`config.mk`:
```
export PLATFORM = ihp-sg13g2
export DESIGN_NAME = madd_scheduler
export DESIGN_NICKNAME = d
export VERILOG_FILES = /design/src/rtl/madd_sched_pkg.sv /design/src/rtl/madd_scheduler_tag_fifo.sv /design/src/rtl/madd_scheduler.sv
export SDC_FILE = /design/constraint.sdc
export NUM_CORES = 1
export LEC_CHECK = 0
export BUFFER_PORTS_ARGS = -buffer_cell sg13g2_buf_2
export CELL_PAD_IN_SITES_DETAIL_PLACEMENT = 1
export CELL_PAD_IN_SITES_GLOBAL_PLACEMENT = 1
export CORE_ASPECT_RATIO = 1.25
export CORE_MARGIN = 24
export CORE_UTILIZATION = 28
export CTS_BUF_LIST = sg13g2_buf_4 sg13g2_buf_8
export CTS_CLUSTER_DIAMETER = 50
export DETAILED_ROUTE_END_ITERATION = 6
export PLACE_DENSITY_LB_ADDON = 0.1
export SYNTH_ARGS = -nofsm -noshare
export SYNTH_HDL_FRONTEND = slang
export SYNTH_SLANG_ARGS = --single-unit
```
`constraint.sdc`:
```
create_clock -name clk -period 5.4 [get_ports clk]
set_clock_uncertainty 0.1 [all_clocks]
set_input_delay 1.08 -clock clk [delete_from_list [all_inputs] [get_ports clk]]
set_output_delay 1.08 -clock clk [all_outputs]
set_load 0.005 [all_outputs]
```
`src/rtl/madd_sched_pkg.sv`:
```
// Shared widths and field offsets of the madd op/tag bundles, used by the scheduler,
// the evaluation units and the pipeline wrapper.
package madd_sched_pkg;

  localparam int DEF_DATA_W   = 16;
  localparam int DEF_N_BLOCKS = 256;

  // op bundle {a,b,c,shift[4:0],shift_disable,signedness,saturate_disable}, LSB first
  localparam int OP_SAT_DIS_BIT = 0;
  localparam int OP_SIGNED_BIT  = 1;
  localparam int OP_SH_DIS_BIT  = 2;
  localparam int OP_SHIFT_LSB   = 3;
  localparam int OP_SHIFT_W     = 5;
  localparam int OP_C_LSB       = 8;

  // tag bundle {block,dest[3:0],commit_id[8:0],commit_flag}, LSB first
  localparam int TAG_FLAG_BIT  = 0;
  localparam int TAG_CID_LSB   = 1;
  localparam int TAG_CID_W     = 9;
  localparam int TAG_DEST_LSB  = 10;
  localparam int TAG_DEST_W    = 4;
  localparam int TAG_BLOCK_LSB = 14;

  function automatic int op_width(input int dw);
    return 3 * dw + 8;
  endfunction

  function automatic int tag_width(input int nb);
    return $clog2(nb) + 14;
  endfunction

  function automatic int op_b_lsb(input int dw);
    return OP_C_LSB + dw;
  endfunction

  function automatic int op_a_lsb(input int dw);
    return OP_C_LSB + 2 * dw;
  endfunction

  localparam int OP_W  = op_width(DEF_DATA_W);
  localparam int TAG_W = tag_width(DEF_N_BLOCKS);

  typedef struct packed {
    logic [DEF_DATA_W-1:0] a;
    logic [DEF_DATA_W-1:0] b;
    logic [DEF_DATA_W-1:0] c;
    logic [OP_SHIFT_W-1:0] shift;
    logic                  shift_disable;
    logic                  signedness;
    logic                  saturate_disable;
  } madd_op_t;

  typedef struct packed {
    logic [$clog2(DEF_N_BLOCKS)-1:0] block;
    logic [TAG_DEST_W-1:0]           dest;
    logic [TAG_CID_W-1:0]            commit_id;
    logic                            commit_flag;
  } madd_tag_t;

endpackage

```
`src/rtl/madd_scheduler_tag_fifo.sv`:
```
// In-order owner FIFO: one requester index per op inside the pipeline.
// Wrap pointers carry an extra MSB so full and empty are distinguishable.
module tag_fifo #(
  parameter int DEPTH = 8,
  parameter int W     = 2
) (
  input  logic         clk,
  input  logic         reset,
  input  logic         push,
  input  logic [W-1:0] push_data,
  input  logic         pop,
  output logic [W-1:0] pop_data,
  output logic         empty
);

  localparam int AW = $clog2(DEPTH);

  logic [W-1:0] mem [DEPTH];
  logic [AW:0]  wr_ptr;
  logic [AW:0]  rd_ptr;
  logic         full;

  assign empty    = (wr_ptr == rd_ptr);
  assign full     = (wr_ptr[AW] != rd_ptr[AW]) && (wr_ptr[AW-1:0] == rd_ptr[AW-1:0]);
  assign pop_data = mem[rd_ptr[AW-1:0]];

  always_ff @(posedge clk or negedge reset) begin
    if (!reset) begin
      wr_ptr <= '0;
      rd_ptr <= '0;
    end else begin
      if (push && !full) wr_ptr <= wr_ptr + 1'b1;
      if (pop && !empty) rd_ptr <= rd_ptr + 1'b1;
    end
  end

  always_ff @(posedge clk) begin
    if (push && !full) mem[wr_ptr[AW-1:0]] <= push_data;
  end

endmodule

```
`src/rtl/madd_scheduler.sv`:
```
// Round-robin sharing of one in-order madd pipeline between N_REQ requesters,
// with an owner FIFO routing each result back to the requester that issued it.
module madd_scheduler
  import madd_sched_pkg::*;
#(
  parameter int data_width   = 16,
  parameter int n_blocks     = 256,
  parameter int N_REQ        = 4,
  parameter int MAX_INFLIGHT = 8,
  localparam int OPW = op_width(data_width),
  localparam int TGW = tag_width(n_blocks),
  localparam int IW  = $clog2(MAX_INFLIGHT) + 1
) (
  input  logic                    clk,
  input  logic                    reset,
  input  logic                    enable,
  input  logic [N_REQ-1:0]        req_valid,
  output logic [N_REQ-1:0]        req_ready,
  input  logic [N_REQ*OPW-1:0]    req_op,
  input  logic [N_REQ*TGW-1:0]    req_tag,
  output logic                    mac_in_valid,
  input  logic                    mac_in_ready,
  output logic [OPW-1:0]          mac_op,
  output logic [TGW-1:0]          mac_tag,
  input  logic                    mac_out_valid,
  output logic                    mac_out_ready,
  input  logic [2*data_width-1:0] mac_result,
  input  logic [TGW-1:0]          mac_tag_out,
  output logic [N_REQ-1:0]        rsp_valid,
  input  logic [N_REQ-1:0]        rsp_ready,
  output logic [2*data_width-1:0] rsp_result,
  output logic [TGW-1:0]          rsp_tag,
  output logic [IW-1:0]           inflight,
  output logic                    orphan_err
);

  localparam int PW = (N_REQ > 1) ? $clog2(N_REQ) : 1;

  logic [PW-1:0] rr_ptr;
  logic [PW-1:0] grant_idx;
  logic [PW-1:0] scan_idx;
  logic          found;
  logic [PW-1:0] lock_idx;
  logic          lock_vld;
  logic          any_req;
  logic          issue_ok;
  logic          issue_fire;
  logic [PW-1:0] head_idx;
  logic          fifo_empty;
  logic          ret_fire;
  logic          orphan;
  logic [IW-1:0] inflight_q;

  // A stalled offer keeps its grant so op/tag stay stable until accepted.
  always_comb begin
    grant_idx = rr_ptr;
    scan_idx  = rr_ptr;
    found     = 1'b0;
    for (int k = 0; k < N_REQ; k++) begin
      scan_idx = PW'((int'(rr_ptr) + k) % N_REQ);
      if (!found && req_valid[scan_idx]) begin
        grant_idx = scan_idx;
        found     = 1'b1;
      end
    end
    if (lock_vld && req_valid[lock_idx]) grant_idx = lock_idx;
  end

  assign any_req      = |req_valid;
  assign issue_ok     = reset & enable & (inflight_q < IW'(MAX_INFLIGHT)) & any_req;
  assign issue_fire   = issue_ok & mac_in_ready;
  assign mac_in_valid = issue_ok;
  assign mac_op       = req_op[int'(grant_idx)*OPW +: OPW];
  assign mac_tag      = req_tag[int'(grant_idx)*TGW +: TGW];
  assign req_ready    = issue_fire ? (N_REQ'(1) << grant_idx) : '0;

  // Return path: the FIFO head owns the result at the pipeline output.
  assign rsp_valid     = (!fifo_empty && mac_out_valid) ? (N_REQ'(1) << head_idx) : '0;
  assign mac_out_ready = fifo_empty ? 1'b1 : rsp_ready[head_idx];
  assign ret_fire      = !fifo_empty & mac_out_valid & rsp_ready[head_idx];
  assign orphan        = fifo_empty & mac_out_valid;
  assign rsp_result    = mac_result;
  assign rsp_tag       = mac_tag_out;
  assign inflight      = inflight_q;

  tag_fifo #(
    .DEPTH (MAX_INFLIGHT),
    .W     (PW)
  ) u_tag_fifo (
    .clk       (clk),
    .reset     (reset),
    .push      (issue_fire),
    .push_data (grant_idx),
    .pop       (ret_fire),
    .pop_data  (head_idx),
    .empty     (fifo_empty)
  );

  always_ff @(posedge clk or negedge reset) begin
    if (!reset) begin
      rr_ptr   <= '0;
      lock_vld <= 1'b0;
      lock_idx <= '0;
    end else if (enable) begin
      if (issue_fire) rr_ptr <= (grant_idx == PW'(N_REQ - 1)) ? '0 : grant_idx + 1'b1;
      lock_vld <= issue_ok & ~mac_in_ready;
      lock_idx <= grant_idx;
    end
  end

  always_ff @(posedge clk or negedge reset) begin
    if (!reset) begin
      inflight_q <= '0;
      orphan_err <= 1'b0;
    end else begin
      case ({issue_fire, ret_fire})
        2'b10:   inflight_q <= inflight_q + 1'b1;
        2'b01:   inflight_q <= inflight_q - 1'b1;
        default: inflight_q <= inflight_q;
      endcase
      if (orphan) orphan_err <= 1'b1;
    end
  end

endmodule
```
---- Word level (Yosys, flattened, before mapping) ----
Memory sizes are Yosys's and may differ from the RTL's.
Cells that the tools add are included.
cells by class
  add/sub/neg operators ................... 8
  $mul .................................... 2
  magnitude comparators ................... 7
  equal/unequal tests ..................... 6
  shift-type cells ........................ 4
  multiplexer cells ....................... 26
  bitwise gates (word level) .............. 9
  reductions and logical operators ........ 16
operators by type and width
  cell                   number
  $shiftx A224 B9 Y56    1
  $shiftx A88 B8 Y22     1
  $lt A2 B3 Y1 const B   6
  $add A4 B1 Y4 const B  3
  $bmux W1 S2            6
  $mux W1                12
  $mux W2                5
  $and A1 B1 Y1          8
  $logic_and A1 B1 Y1    8
  $mux W4                2
  $pmux W4 S2            1
  $shl A1 B2 Y4 const A  2
  $mul A2 B4 Y6 const B  1
  $logic_not A1 Y1       5
  $mul A2 B3 Y5 const B  1
  $add A2 B1 Y2 const B  2
  $add A2 B2 Y2 const B  2
  $eq A2 B2 Y1 const B   2
  $eq A4 B4 Y1           1
  $lt A4 B4 Y1 const B   1
  $reduce_or A4 Y1       1
  $sub A4 B1 Y4 const B  1
  $eq A3 B3 Y1           1
  $eq A2 B1 Y1 const B   1
  other kinds (4)        4
word-level totals
  register bits after elaboration ......... 18
  memory bits (writable) .................. 16
  bits of input ports ..................... 379
  output and inout bits ................... 147
  word-level logic and storage cells ...... 86
  memories ................................ 1
memories
  name            words  width  read ports  clocked after Yosys merged registers in  wr ports  line                           RTL
  u_tag_fifo.mem  8      2      1           0                                        1         madd_scheduler_tag_fifo.sv:18  logic [W-1:0] mem [DEPTH];

---- Logic depth before layout (Yosys ltp) ----
Gate-level depths: netlist of the first run.
  word-level depth ........................ 15
  depth in mapped cells ................... 10
  depth with buffers taken out ............ 7

---- Modules after synthesis ----
Synthesis of the first run repeated with hierarchy kept, for this count alone.
second synthesis, totals
  cell total of the unflattened synthesis .. 341
  area total of the unflattened synthesis .. 7841.8 sq um
by module, submodules not included
  module          times used  cells an instance  area an instance (sq um)
  madd_scheduler  1           243                5588.3
  tag_fifo        1           98                 2253.5

---- Least setup slack after synthesis of the first run ----
No wires, ideal clock.
  path kind ............................... input port to output port
  start ................................... input port req_valid[2]
  end ..................................... output port mac_op[30]
  arrival time ............................ 2.045 ns
  data required time ...................... 4.220 ns
  path slack .............................. 2.175 ns
  stages .................................. 7
  path buffers ............................ 2
  cell sequence ........................... mux4_1 > nand2_1 > nor2_1 > a21o_1 > buf_4 > buf_4 > mux4_1
on the way
  longest elaborated chain between the ends .. 15
  elaborated cells between the ends (all ways) .. 26
  classes of those cells .................. 1 x mul; 1 x shift; 17 x mux; 7 x reduce/logical
ends and longest elaborated chain
  what                           line                  RTL
  start: declaration             madd_scheduler.sv:17  input logic [N_REQ-1:0] req_valid,
  $bmux W1 S2                    madd_scheduler.sv:61  if (!found && req_valid[scan_idx]) begin
  $mux W1 (not written as such)  madd_scheduler.sv:61
  $mux W1                        madd_scheduler.sv:61
  $logic_not A1 Y1               madd_scheduler.sv:61
  $logic_and A1 B1 Y1            madd_scheduler.sv:61
  $mux W1                        madd_scheduler.sv:61
  $logic_not A1 Y1               madd_scheduler.sv:61
  $logic_and A1 B1 Y1            madd_scheduler.sv:61
  $mux W1                        madd_scheduler.sv:61
  $logic_not A1 Y1               madd_scheduler.sv:61
  $logic_and A1 B1 Y1            madd_scheduler.sv:61
  $mux W2                        madd_scheduler.sv:61
  $mux W2 (*)                    madd_scheduler.sv:66  if (lock_vld && req_valid[lock_idx]) grant_idx = lock_idx;
  $mul A2 B3 Y5 (*)              madd_scheduler.sv:73  assign mac_op = req_op[int'(grant_idx)*OPW +: OPW];
  $shiftx A224 B9 Y56 (*)        madd_scheduler.sv:73
  end: declaration               madd_scheduler.sv:23  output logic [OPW-1:0] mac_op,
Mark *: on every way between the ends. The rest lies on a longest branch, timed or not. The select of a mux whose other input is x is not followed.

---- Worst setup path in the final report of the first run ----
  start ................................... input port req_valid[3]
  end ..................................... output port mac_op[44]
The elaborated chain is that of the path after synthesis.

==> reports/qor.yml, run 1 <==
synth.area.mux_share_pct: 47.9
crit_chain: "buf_2 -> inv_1 -> o21ai_1 -> a21oi_1 -> nor3_1 -> mux2_1 -> buf_1 -> buf_1 -> buf_1 -> mux4_1 -> buf_2"
synth_area_per_cell_um2: 20.7
cts_hold_buf: 0
internal-power_mw: 1.56
final_cells: 741
worstSetupStartpointType: "input port"
drive_above_1_share_pct: 59.2
max_slew_margin_pct: 83.6
synth_ff_type: "dfrbpq_1"
drcViolationCount: 0
end_kind: "primary output"
io_pins: 526
numCtsBuffers: 9
synth_comb_area_leader: "multiplexers"
synth_compound_gate_area_share_pct: 3.77
fin_crit_ns: 4.06
final_antenna_net_count: 0
irDropWorstVdd_v: 0.00281
drv_fanout: 0
crit_top_cell: "buf_1"
critical_path.slowest_cell: "mux4_1"
worst-r2r-setup-slack_ns: 3.30
synth_top_area_share_pct: 44.7
viasPerCell: 5.97
power_density_mw_per_mm2: 216
critical_path_depth: 11
cts_buffer_depth: 2
final_area_mm2: 0.0107
grt_max_degree: 9
overflow: 0
fillers: 1762
p_seq_share_pct: 24.0
grt_usage_pct: 11.9
critPathBufInv: 6
place_congestion: 0.774
grt_pass1_wl_mm: 51.8
fin_crit_sh_pct: 75.2
die_w_um: 190
fin_setup_tns_ns: 0
tightest_slew_ns: 0.411
initial_utilization_pct: 28.6
cts_setup_buffers: 0
synth_xor_area_share_pct: 3.49
ctsResizeCount: 0
dr.pass1.iters: 4
r2r_end: "inflight[3]$_DFFE_PN0P_"
netlist_area_mm2: 0.00707
grt_pass1_vias: 5168
synthCells: 342
grt_antenna_before_repair: 0
endpoint: "mac_op[44]"
slowest_delay_ns: 0.30
p_sw_mw: 0.749
cts-root-buf: "buf_8"
yosys_warnings: 1
placed_area_mm2: 0.0105
synth.distinct_cells: 35
rr_startpoint: "u_tag_fifo.rd_ptr[0]$_DFFE_PN0P_"
hold_violations: 0
leakage_nw: 879
reg2reg_depth: 9
slew_viol_final: 0
rsz0062_at_grt: "no"
setup.worst_path.class: "input port to primary output"
fmax_mhz: 246
areaGrowthSynthToFinish_pct: 51.2
fp-row-count: 46
clk_latency_ns: 0.17
drtIter0Drc: 183
yosys.area.top_type: "mux4_1"
hp-class: "flop to flop"
synth.top_cells.by_area: "mux4_1, dfrbpq_1, buf_1"
die_h_um: 226
drt_wl_total_mm: 39.4
synth_simple_gate_area_share_pct: 9.34
tap_cells: 0
cp_top_family: "buffers and inverters"
h-tree-depth: 3
cts_sinks: 34
swShare_pct: 32.4
crit_arrival_ns: 2.88
status: "completed"
vias: 4421
cts_tree: "built"
cp_max_fo: 8
path_clk_slew_ns: 0.03
drv_cap: 0
combinationalPowerShare_pct: 67.4
fp.dieArea_mm2: 0.0429
power.share.clock_pct: 8.7
ys_seq_elements: 34
dp_cells: 726
detail_route.wl_per_cell_um: 53.2
cp_data_required_time_ns: 4.22
setup_viol: 0
io_buffers: 417
ys_seq_area_share_pct: 23.6
coreArea_mm2: 0.0247
dp_hpwl_mm: 36.3
finalNetCount: 1116
antenna_cells: 0
crit_start: "req_valid[3]"
worst min path at each step:
stage | start | to | slack [ns] | depth (start not counted)
6_report | rr_ptr[0]$_DFFE_PN0P_ | rr_ptr[0]$_DFFE_PN0P_ | 0.18 | 2
2_1_floorplan | u_tag_fifo.mem[1][0]$_DFFE_PP_ | u_tag_fifo.mem[1][0]$_DFFE_PP_ | 0.16 | 2
4_1_cts | orphan_err$_DFFE_PN0P_ | orphan_err$_DFFE_PN0P_ | 0.18 | 1
3_3_place_gp | orphan_err$_DFFE_PN0P_ | orphan_err$_DFFE_PN0P_ | 0.17 | 1
3_5_place_dp | orphan_err$_DFFE_PN0P_ | orphan_err$_DFFE_PN0P_ | 0.17 | 1
5_1_grt | orphan_err$_DFFE_PN0P_ | orphan_err$_DFFE_PN0P_ | 0.20 | 1
tightest hold or removal path, stage by stage, from the launching register on:
cell      delay, ns
dfrbpq_1       0.17
nand2_1        0.04
o21ai_1        0.04
registers in the layout, summed over array words and instances, names as in the netlist:
name,flops
inflight,4
lock_idx,2
lock_vld,1
orphan_err,1
rr_ptr,2
u_tag_fifo.mem,16
u_tag_fifo.rd_ptr,4
u_tag_fifo.wr_ptr,4
stage by stage:
| step | setup slack [ns] | utilization [%] | hold WS [ns] | power (mW) |
|---|---|---|---|---|
| final | 1.34 | 43.3 | 0.180 | 2.31 |
| after CTS | 1.35 | 43.3 | 0.182 | 2.33 |
| after floorplan | 2.17 | - | 0.162 | 1.62 |
| after global routing | 1.20 | 43.3 | 0.198 | 2.43 |
| after global placement | 1.41 | 42.3 | 0.171 | 2.09 |
| after detailed placement | 1.36 | 42.3 | 0.175 | 2.12 |
area by class of cell:
| cell class | count | area, µm² | area share, % |
|---|---|---|---|
| Multi-Input combinational cell | 213 | 4560 | 42.7 |
| Timing Repair Buffer | 455 | 4060 | 38.0 |
| Sequential cell | 34 | 1670 | 15.6 |
| Clock buffer | 9 | 212 | 1.98 |
| Tie cell | 16 | 116 | 1.09 |
| Inverter | 8 | 43.5 | 0.407 |
| Clock inverter | 6 | 32.7 | 0.305 |
kinds of logic (layout without fill, tap and decap cells):
group,count (synthesis),after routing
AOI/OAI and AO/OA,28,28
xor gates and xnor gates,17,17
buffers and inverters,94,478
DFF,34,34
muxes,95,95
other,1,16
and+or+nand+nor,73,73
cell usage after synthesis, types with 7 or more instances:
library cell / n
dfrbpq_1: 34
inv_1: 8
buf_1: 60
nor2_1: 19
buf_2: 16
xnor2_1: 13
nor3_1: 13
a21oi_1: 13
mux2_1: 7
nand2_1: 13
o21ai_1: 10
mux4_1: 83
placed cells by master (no fill, tap or decap), types with 5 or more instances in the layout:
cell type	Yosys	routed
buf_2	16	419
xnor2_1	13	13
tiehi	1	16
mux4_1	83	83
buf_1	60	36
inv_1	8	14
buf_8	4	9
mux2_2	5	5
dfrbpq_1	34	34
mux2_1	7	7
nor2_1	19	19
nand2_1	13	13
a21oi_1	13	13
nor3_1	13	13
o21ai_1	10	10
per-layer routing:
| metal | GRT usage [%] | up-vias | wire [µm] |
|---|---|---|---|
| Metal1 | - | 2160 | - |
| Metal2 | 26.8 | 2181 | 19300 |
| Metal3 | 20.8 | 76 | 19100 |
| Metal4 | 0.496 | 4 | 861 |
| Metal5 | 0.0735 | - | 141 |
power groups by stage:
stage / logic (mW) / clock network, mW / registers [mW]
floorplan: 1.09 / 0 / 0.529
global placement: 1.53 / 0 / 0.556
detailed placement: 1.56 / 0 / 0.557
CTS: 1.57 / 0.204 / 0.556
global route: 1.65 / 0.216 / 0.564
finish: 1.56 / 0.200 / 0.554
Note: power is estimated with default switching activity, not from simulation.
==> inputs of run 2 (changes only) <==
--- a/config.mk
+++ b/config.mk
@@ -10,7 +10,7 @@
 export CELL_PAD_IN_SITES_GLOBAL_PLACEMENT = 1
 export CORE_ASPECT_RATIO = 1.25
 export CORE_MARGIN = 24
-export CORE_UTILIZATION = 28
+export CORE_UTILIZATION = 26
 export CTS_BUF_LIST = sg13g2_buf_4 sg13g2_buf_8
 export CTS_CLUSTER_DIAMETER = 50
 export DETAILED_ROUTE_END_ITERATION = 6
==> constraint.sdc (replaced) <==
create_clock -name clk -period 3.99 [get_ports clk]
set_clock_uncertainty 0.1 [all_clocks]
set_input_delay 0.798 -clock clk [delete_from_list [all_inputs] [get_ports clk]]
set_output_delay 0.798 -clock clk [all_outputs]
set_load 0.005 [all_outputs]
==> reports/qor.yml, run 2 (synthesis results as in run 1) <==
areaGrowthSynthToFinish_pct: 51.2  # about the same
dp_cells: 723  # -0.41%
cts_buffer_depth: 2  # unchanged
ctsResizeCount: 0  # unchanged
holdPathEnd: "u_tag_fifo.mem[1][0]$_DFFE_PP_"
fin_setup_tns_ns: 0  # unchanged
grt_pass1_vias: 5177  # +0.17%
detail_route.wl_per_cell_um: 54.9  # +3.1%
drt_wl_total_mm: 40.5  # +2.7%
fin_crit_ns: 3.21
drtIter0Drc: 241  # +32%
largest_reg_flops: 16  # unchanged
cp_data_required_time_ns: 3.09  # -1.13 ns
setup_viol: 0  # unchanged
dp_hpwl_mm: 37.6  # +3.4%
hp-class: "flop to flop"
antenna_cells: 0  # unchanged
io_pins: 526  # unchanged
viasPerCell: 5.89  # -1.2%
grt_usage_pct: 11.4  # -0.45 points
grt_max_degree: 9  # unchanged
h-tree-depth: 3  # unchanged
irDropWorstVdd_v: 0.00219  # -22%
leakage_nw: 1020  # +15%
final_area_mm2: 0.0107  # about the same
cts-root-buf: "buf_8"
fp.dieArea_mm2: 0.0454  # +5.9%
power_density_mw_per_mm2: 292  # +35%
numCtsBuffers: 9  # unchanged
worst-r2r-setup-slack_ns: 1.92  # -1.38 ns
cts_setup_buffers: 0  # unchanged
finalNetCount: 1113  # -0.27%
end_kind: "primary output"
die_h_um: 232  # +3.0%
drv_fanout: 0  # unchanged
drive_above_1_share_pct: 60.6  # +1.3 points
dr.pass1.iters: 4  # unchanged
worstSetupStartpointType: "input port"
setup.worst_path.class: "input port to primary output"
final_cells: 738  # -0.40%
fin_crit_sh_pct: 80.5
overflow: 0  # unchanged
vias: 4350  # -1.6%
pre_cts_slack_ns: 0.776  # -0.580 ns
cts_hold_buf: 0  # unchanged
place_congestion: 0.731  # -5.6%
hold_depth: 2  # unchanged
clk_latency_ns: 0.17  # about the same
drcViolationCount: 0  # unchanged
tightest_slew_ns: 0.390  # -0.0210 ns
rsz0062_at_grt: "no"
status: "completed"
path_clk_slew_ns: 0.03  # about the same
fillers: 1903  # +8.0%
fmax_mhz: 311
final_antenna_net_count: 0  # unchanged
die_w_um: 196  # +2.8%
slew_viol_final: 0  # unchanged
r2r_end: "inflight[3]$_DFFE_PN0P_"
reg2reg_depth: 9  # unchanged
initial_utilization_pct: 26.5  # -2.2 points
cts_tree: "built"
mostFrequentLayoutCell: "buf_2"
placed_area_mm2: 0.0104  # about the same
cts_sinks: 34  # unchanged
grt_antenna_before_repair: 0  # unchanged
tap_cells: 0  # unchanged
layout_common_cells: "buf_2, mux4_1, dfrbpq_1, buf_1, nor2_1"
crit_arrival_ns: 2.31  # -0.57 ns
hold_violations: 0  # unchanged
fp-row-count: 48  # +4.3%
max_slew_margin_pct: 84.5  # +0.84 points
setup_ws_ns: 0.780  # -0.558 ns
drv_cap: 0  # unchanged
io_buffers: 417  # unchanged
rr_startpoint: "u_tag_fifo.rd_ptr[0]$_DFFE_PN0P_"
coreArea_mm2: 0.0267  # +8.2%
grt_pass1_wl_mm: 52.9  # +2.1%
hold_start: "u_tag_fifo.mem[1][0]$_DFFE_PP_"
cp_max_fo: 8  # unchanged
==> run 2: changes by cell type in the layout (fill, tap and decap cells not counted) <==
cell	before	now
buf_1	36	25
buf_2	419	426
buf_4	0	1
==> run 2: cell type report <==
class | count | area, µm² | area share (%)
Multi-Input combinational cell | 213 | 4560 | 42.7
Timing Repair Buffer | 452 | 4060 | 38.0
Clock buffer | 9 | 212 | 1.99
Clock inverter | 6 | 32.7 | 0.305
Tie cell | 16 | 116 | 1.09
Inverter | 8 | 43.5 | 0.407
Sequential cell | 34 | 1670 | 15.6
==> run 2: critical path, cell delays in order <==
cell     delay, ns
buf_2         0.08
mux4_1        0.17
nand2_1       0.13
mux2_1        0.20
buf_4         0.15
buf_1         0.33
buf_1         0.20
mux4_1        0.16
buf_2         0.09
==> run 2: metal layers <==
metal	share of wire (%)	routed length, µm	global-route usage [%]	up-vias
Metal1	-	-	-	2149
Metal2	49	19900	26.1	2145
Metal3	49	19800	20.0	56
Metal4	1.8	732	0.261	0
Metal5	0	0	0	-
==> run 2: worst max-delay path by stage <==
stage / cells after the start / to / from
floorplan: 7 / mac_op[30] / req_valid[2]
global placement: 9 / mac_op[39] / req_valid[2]
detailed placement: 9 / mac_op[39] / req_valid[2]
CTS: 9 / mac_op[39] / req_valid[2]
global route: 11 / mac_op[55] / req_valid[3]
finish: 9 / mac_tag[16] / req_valid[2]
==> run 2: per-stage QoR <==
stage | hold slack, ns | util (%) | power, mW
final | 0.184 | 40.0 | 3.12
after global routing | 0.199 | 40.0 | 3.29
after CTS | 0.190 | 40.0 | 3.15
after detailed placement | 0.182 | 39.1 | 2.88
after global placement | 0.172 | 39.1 | 2.84
after floorplan | 0.162 | - | 2.19
==> run 2: power breakdown <==
part	total [mW]	internal, mW	switching [mW]
sequential	0.751	0.665	0.0856
clock	0.266	0.170	0.0959
combinational	2.11	1.28	0.822
==> inputs of run 3 (changes only) <==
--- a/config.mk
+++ b/config.mk
@@ -10,7 +10,7 @@
 export CELL_PAD_IN_SITES_GLOBAL_PLACEMENT = 1
 export CORE_ASPECT_RATIO = 1.25
 export CORE_MARGIN = 24
-export CORE_UTILIZATION = 26
+export CORE_UTILIZATION = 23
 export CTS_BUF_LIST = sg13g2_buf_4 sg13g2_buf_8
 export CTS_CLUSTER_DIAMETER = 50
 export DETAILED_ROUTE_END_ITERATION = 6
==> constraint.sdc (replaced) <==
create_clock -name clk -period 2.8 [get_ports clk]
set_clock_uncertainty 0.1 [all_clocks]
set_input_delay 0.56 -clock clk [delete_from_list [all_inputs] [get_ports clk]]
set_output_delay 0.56 -clock clk [all_outputs]
set_load 0.005 [all_outputs]
==> reports/qor.yml, run 3 (synthesis results as in run 1) <==
multiInputGateArea_mm2: 0.00456  # unchanged
clk_latency_ns: 0.17  # about the same
worstSetupStartpointType: "input port"
fp-row-count: 51  # +6.3%
hp-class: "flop to flop"
max_slew_margin_pct: 90.5  # +6.0 points
ctsResizeCount: 0  # unchanged
cts_tree: "built"
total_power_mw: 4.54  # +45%
route.metal4.wl_um: 802  # +9.6%
drt_wl_total_mm: 40.8  # +0.71%
vias: 4433  # +1.9%
io_pins: 526  # unchanged
grt_pass1_wl_mm: 52.6  # -0.48%
cts-root-buf: "buf_8"
numCtsBuffers: 9  # unchanged
hold_violations: 0  # unchanged
setup_viol: 0  # unchanged
power_density_mw_per_mm2: 419  # +44%
mostFrequentLayoutCell: "buf_2"
grt_antenna_before_repair: 0  # unchanged
die_w_um: 205  # +4.8%
drtIter0Drc: 207  # -14%
cts_buffer_depth: 2  # unchanged
viasPerCell: 5.94  # +0.82%
end_kind: "primary output"
detail_route.wl_per_cell_um: 54.7  # -0.37%
drv_cap: 0  # unchanged
route.metal3.wl_mm: 20.4  # +2.8%
setup.worst_path.class: "input port to primary output"
drv_fanout: 0  # unchanged
p_seq_share_pct: 23.8  # -0.2 points
grt_max_degree: 9  # unchanged
dr.pass1.iters: 4  # unchanged
h-tree-depth: 3  # unchanged
crit_arrival_ns: 1.97  # -0.34 ns
areaGrowthSynthToFinish_pct: 53.0
final_util_pct: 35.9  # -4.1 points
path_clk_slew_ns: 0.03  # about the same
initial_utilization_pct: 23.4  # -3.0 points
grt_pass1_vias: 5315  # +2.7%
rsz0062_at_grt: "no"
fmax_mhz: 381
power.share.clock_pct: 8.5  # about the same
antenna_cells: 0  # unchanged
p_sw_mw: 1.47  # +46%
drcViolationCount: 0  # unchanged
status: "completed"
metal2Wirelength_mm: 19.6  # -1.8%
cts_hold_buf: 0  # unchanged
cp_data_required_time_ns: 2.14  # -0.95 ns
cts_sinks: 34  # unchanged
dp_hpwl_mm: 37.7  # +0.30%
grt_usage_pct: 10.5  # -0.97 points
fin_setup_tns_ns: 0  # unchanged
fin_crit_sh_pct: 93.8
tap_cells: 0  # unchanged
internal-power_mw: 3.07  # +45%
io_buffers: 417  # unchanged
tightest_slew_ns: 0.238  # -0.152 ns
layout_common_cells: "buf_2, mux4_1, dfrbpq_1, buf_1, nor2_1"
fp.dieArea_mm2: 0.0500  # +10%
place_congestion: 0.761  # +4.1%
combinationalPowerShare_pct: 67.8  # +0.4 points
slew_viol_final: 0  # unchanged
coreArea_mm2: 0.0302  # +13%
final_antenna_net_count: 0  # unchanged
fin_crit_ns: 2.63
largest_reg_flops: 16  # unchanged
irDropWorstVdd_v: 0.00463  # +110%
swShare_pct: 32.3  # +0.17 points
cts_setup_buffers: 0  # unchanged
fillers: 2179  # +15%
drive_above_1_share_pct: 61.3  # +0.69 points
die_h_um: 244  # +5.0%
cp_max_fo: 7  # -1
ff_latch_area_mm2: 0.00167  # unchanged
leakage_nw: 1220  # +20%
overflow: 0  # unchanged
finalNetCount: 1121  # +0.72%
[run 3: changes by cell type in the layout (fill, tap and decap cells not counted), sizes merged]
cell and delta:
buf +8
[run 3: final cells by class]
class                   instances  area share [%]
repair buffers                460            38.7
clock inverters                 6           0.302
tie cells                      16            1.07
clock buffers                   9            1.96
flip-flops and latches         34            15.4
multi-input cells             213            42.2
inverters                       8           0.402
[run 3: worst max-delay path: stages]
cell	delay [ns]
buf_2	0.08
inv_1	0.07
o21ai_1	0.10
a21oi_1	0.08
nor3_1	0.11
mux2_1	0.19
buf_4	0.17
buf_1	0.21
mux4_1	0.29
buf_2	0.10
[run 3: power groups by stage]
stage / registers (mW) / clock network [mW] / logic [mW]
after floorplan: 1.02 / 0 / 2.10
after global routing: 1.10 / 0.415 / 3.28
after CTS: 1.08 / 0.396 / 3.10
after global placement: 1.08 / 0 / 3.08
final: 1.08 / 0.385 / 3.07
after detailed placement: 1.09 / 0 / 3.09
[run 3: metrics by stage]
step	cell area [µm²]	worst slack (ns)	std cells	hold WS [ns]
global route	10800	0.0373	746	0.196
global placement	10600	0.206	731	0.172
detailed placement	10600	0.179	731	0.176
finish	10800	0.174	746	0.181
CTS	10800	0.168	746	0.184
floorplan	7180	0.615	357	0.162
[run 3: worst paths after layout]
path	depth (start not counted)	slack, ns	from	to
setup / recovery	10	0.17	req_valid[3]	mac_op[52]
hold / removal	1	0.18	orphan_err$_DFFE_PN0P_	orphan_err$_DFFE_PN0P_
setup reg to reg	9	0.77	u_tag_fifo.rd_ptr[0]$_DFFE_PN0P_	inflight[3]$_DFFE_PN0P_
hold reg to reg	1	0.18	orphan_err$_DFFE_PN0P_	orphan_err$_DFFE_PN0P_
max in group asynchronous	3	1.53	reset	lock_idx[0]$_DFFE_PN0P_
min in group asynchronous	1	0.54	reset	u_tag_fifo.rd_ptr[3]$_DFFE_PN0P_
[run 3: per-layer routing]
layer	vias up	track usage (%)	part of all wire, %
Metal1	2171	-	-
Metal4	2	0.464	2.0
Metal2	2192	23.0	48
Metal5	-	0	0.020
Metal3	68	18.8	50
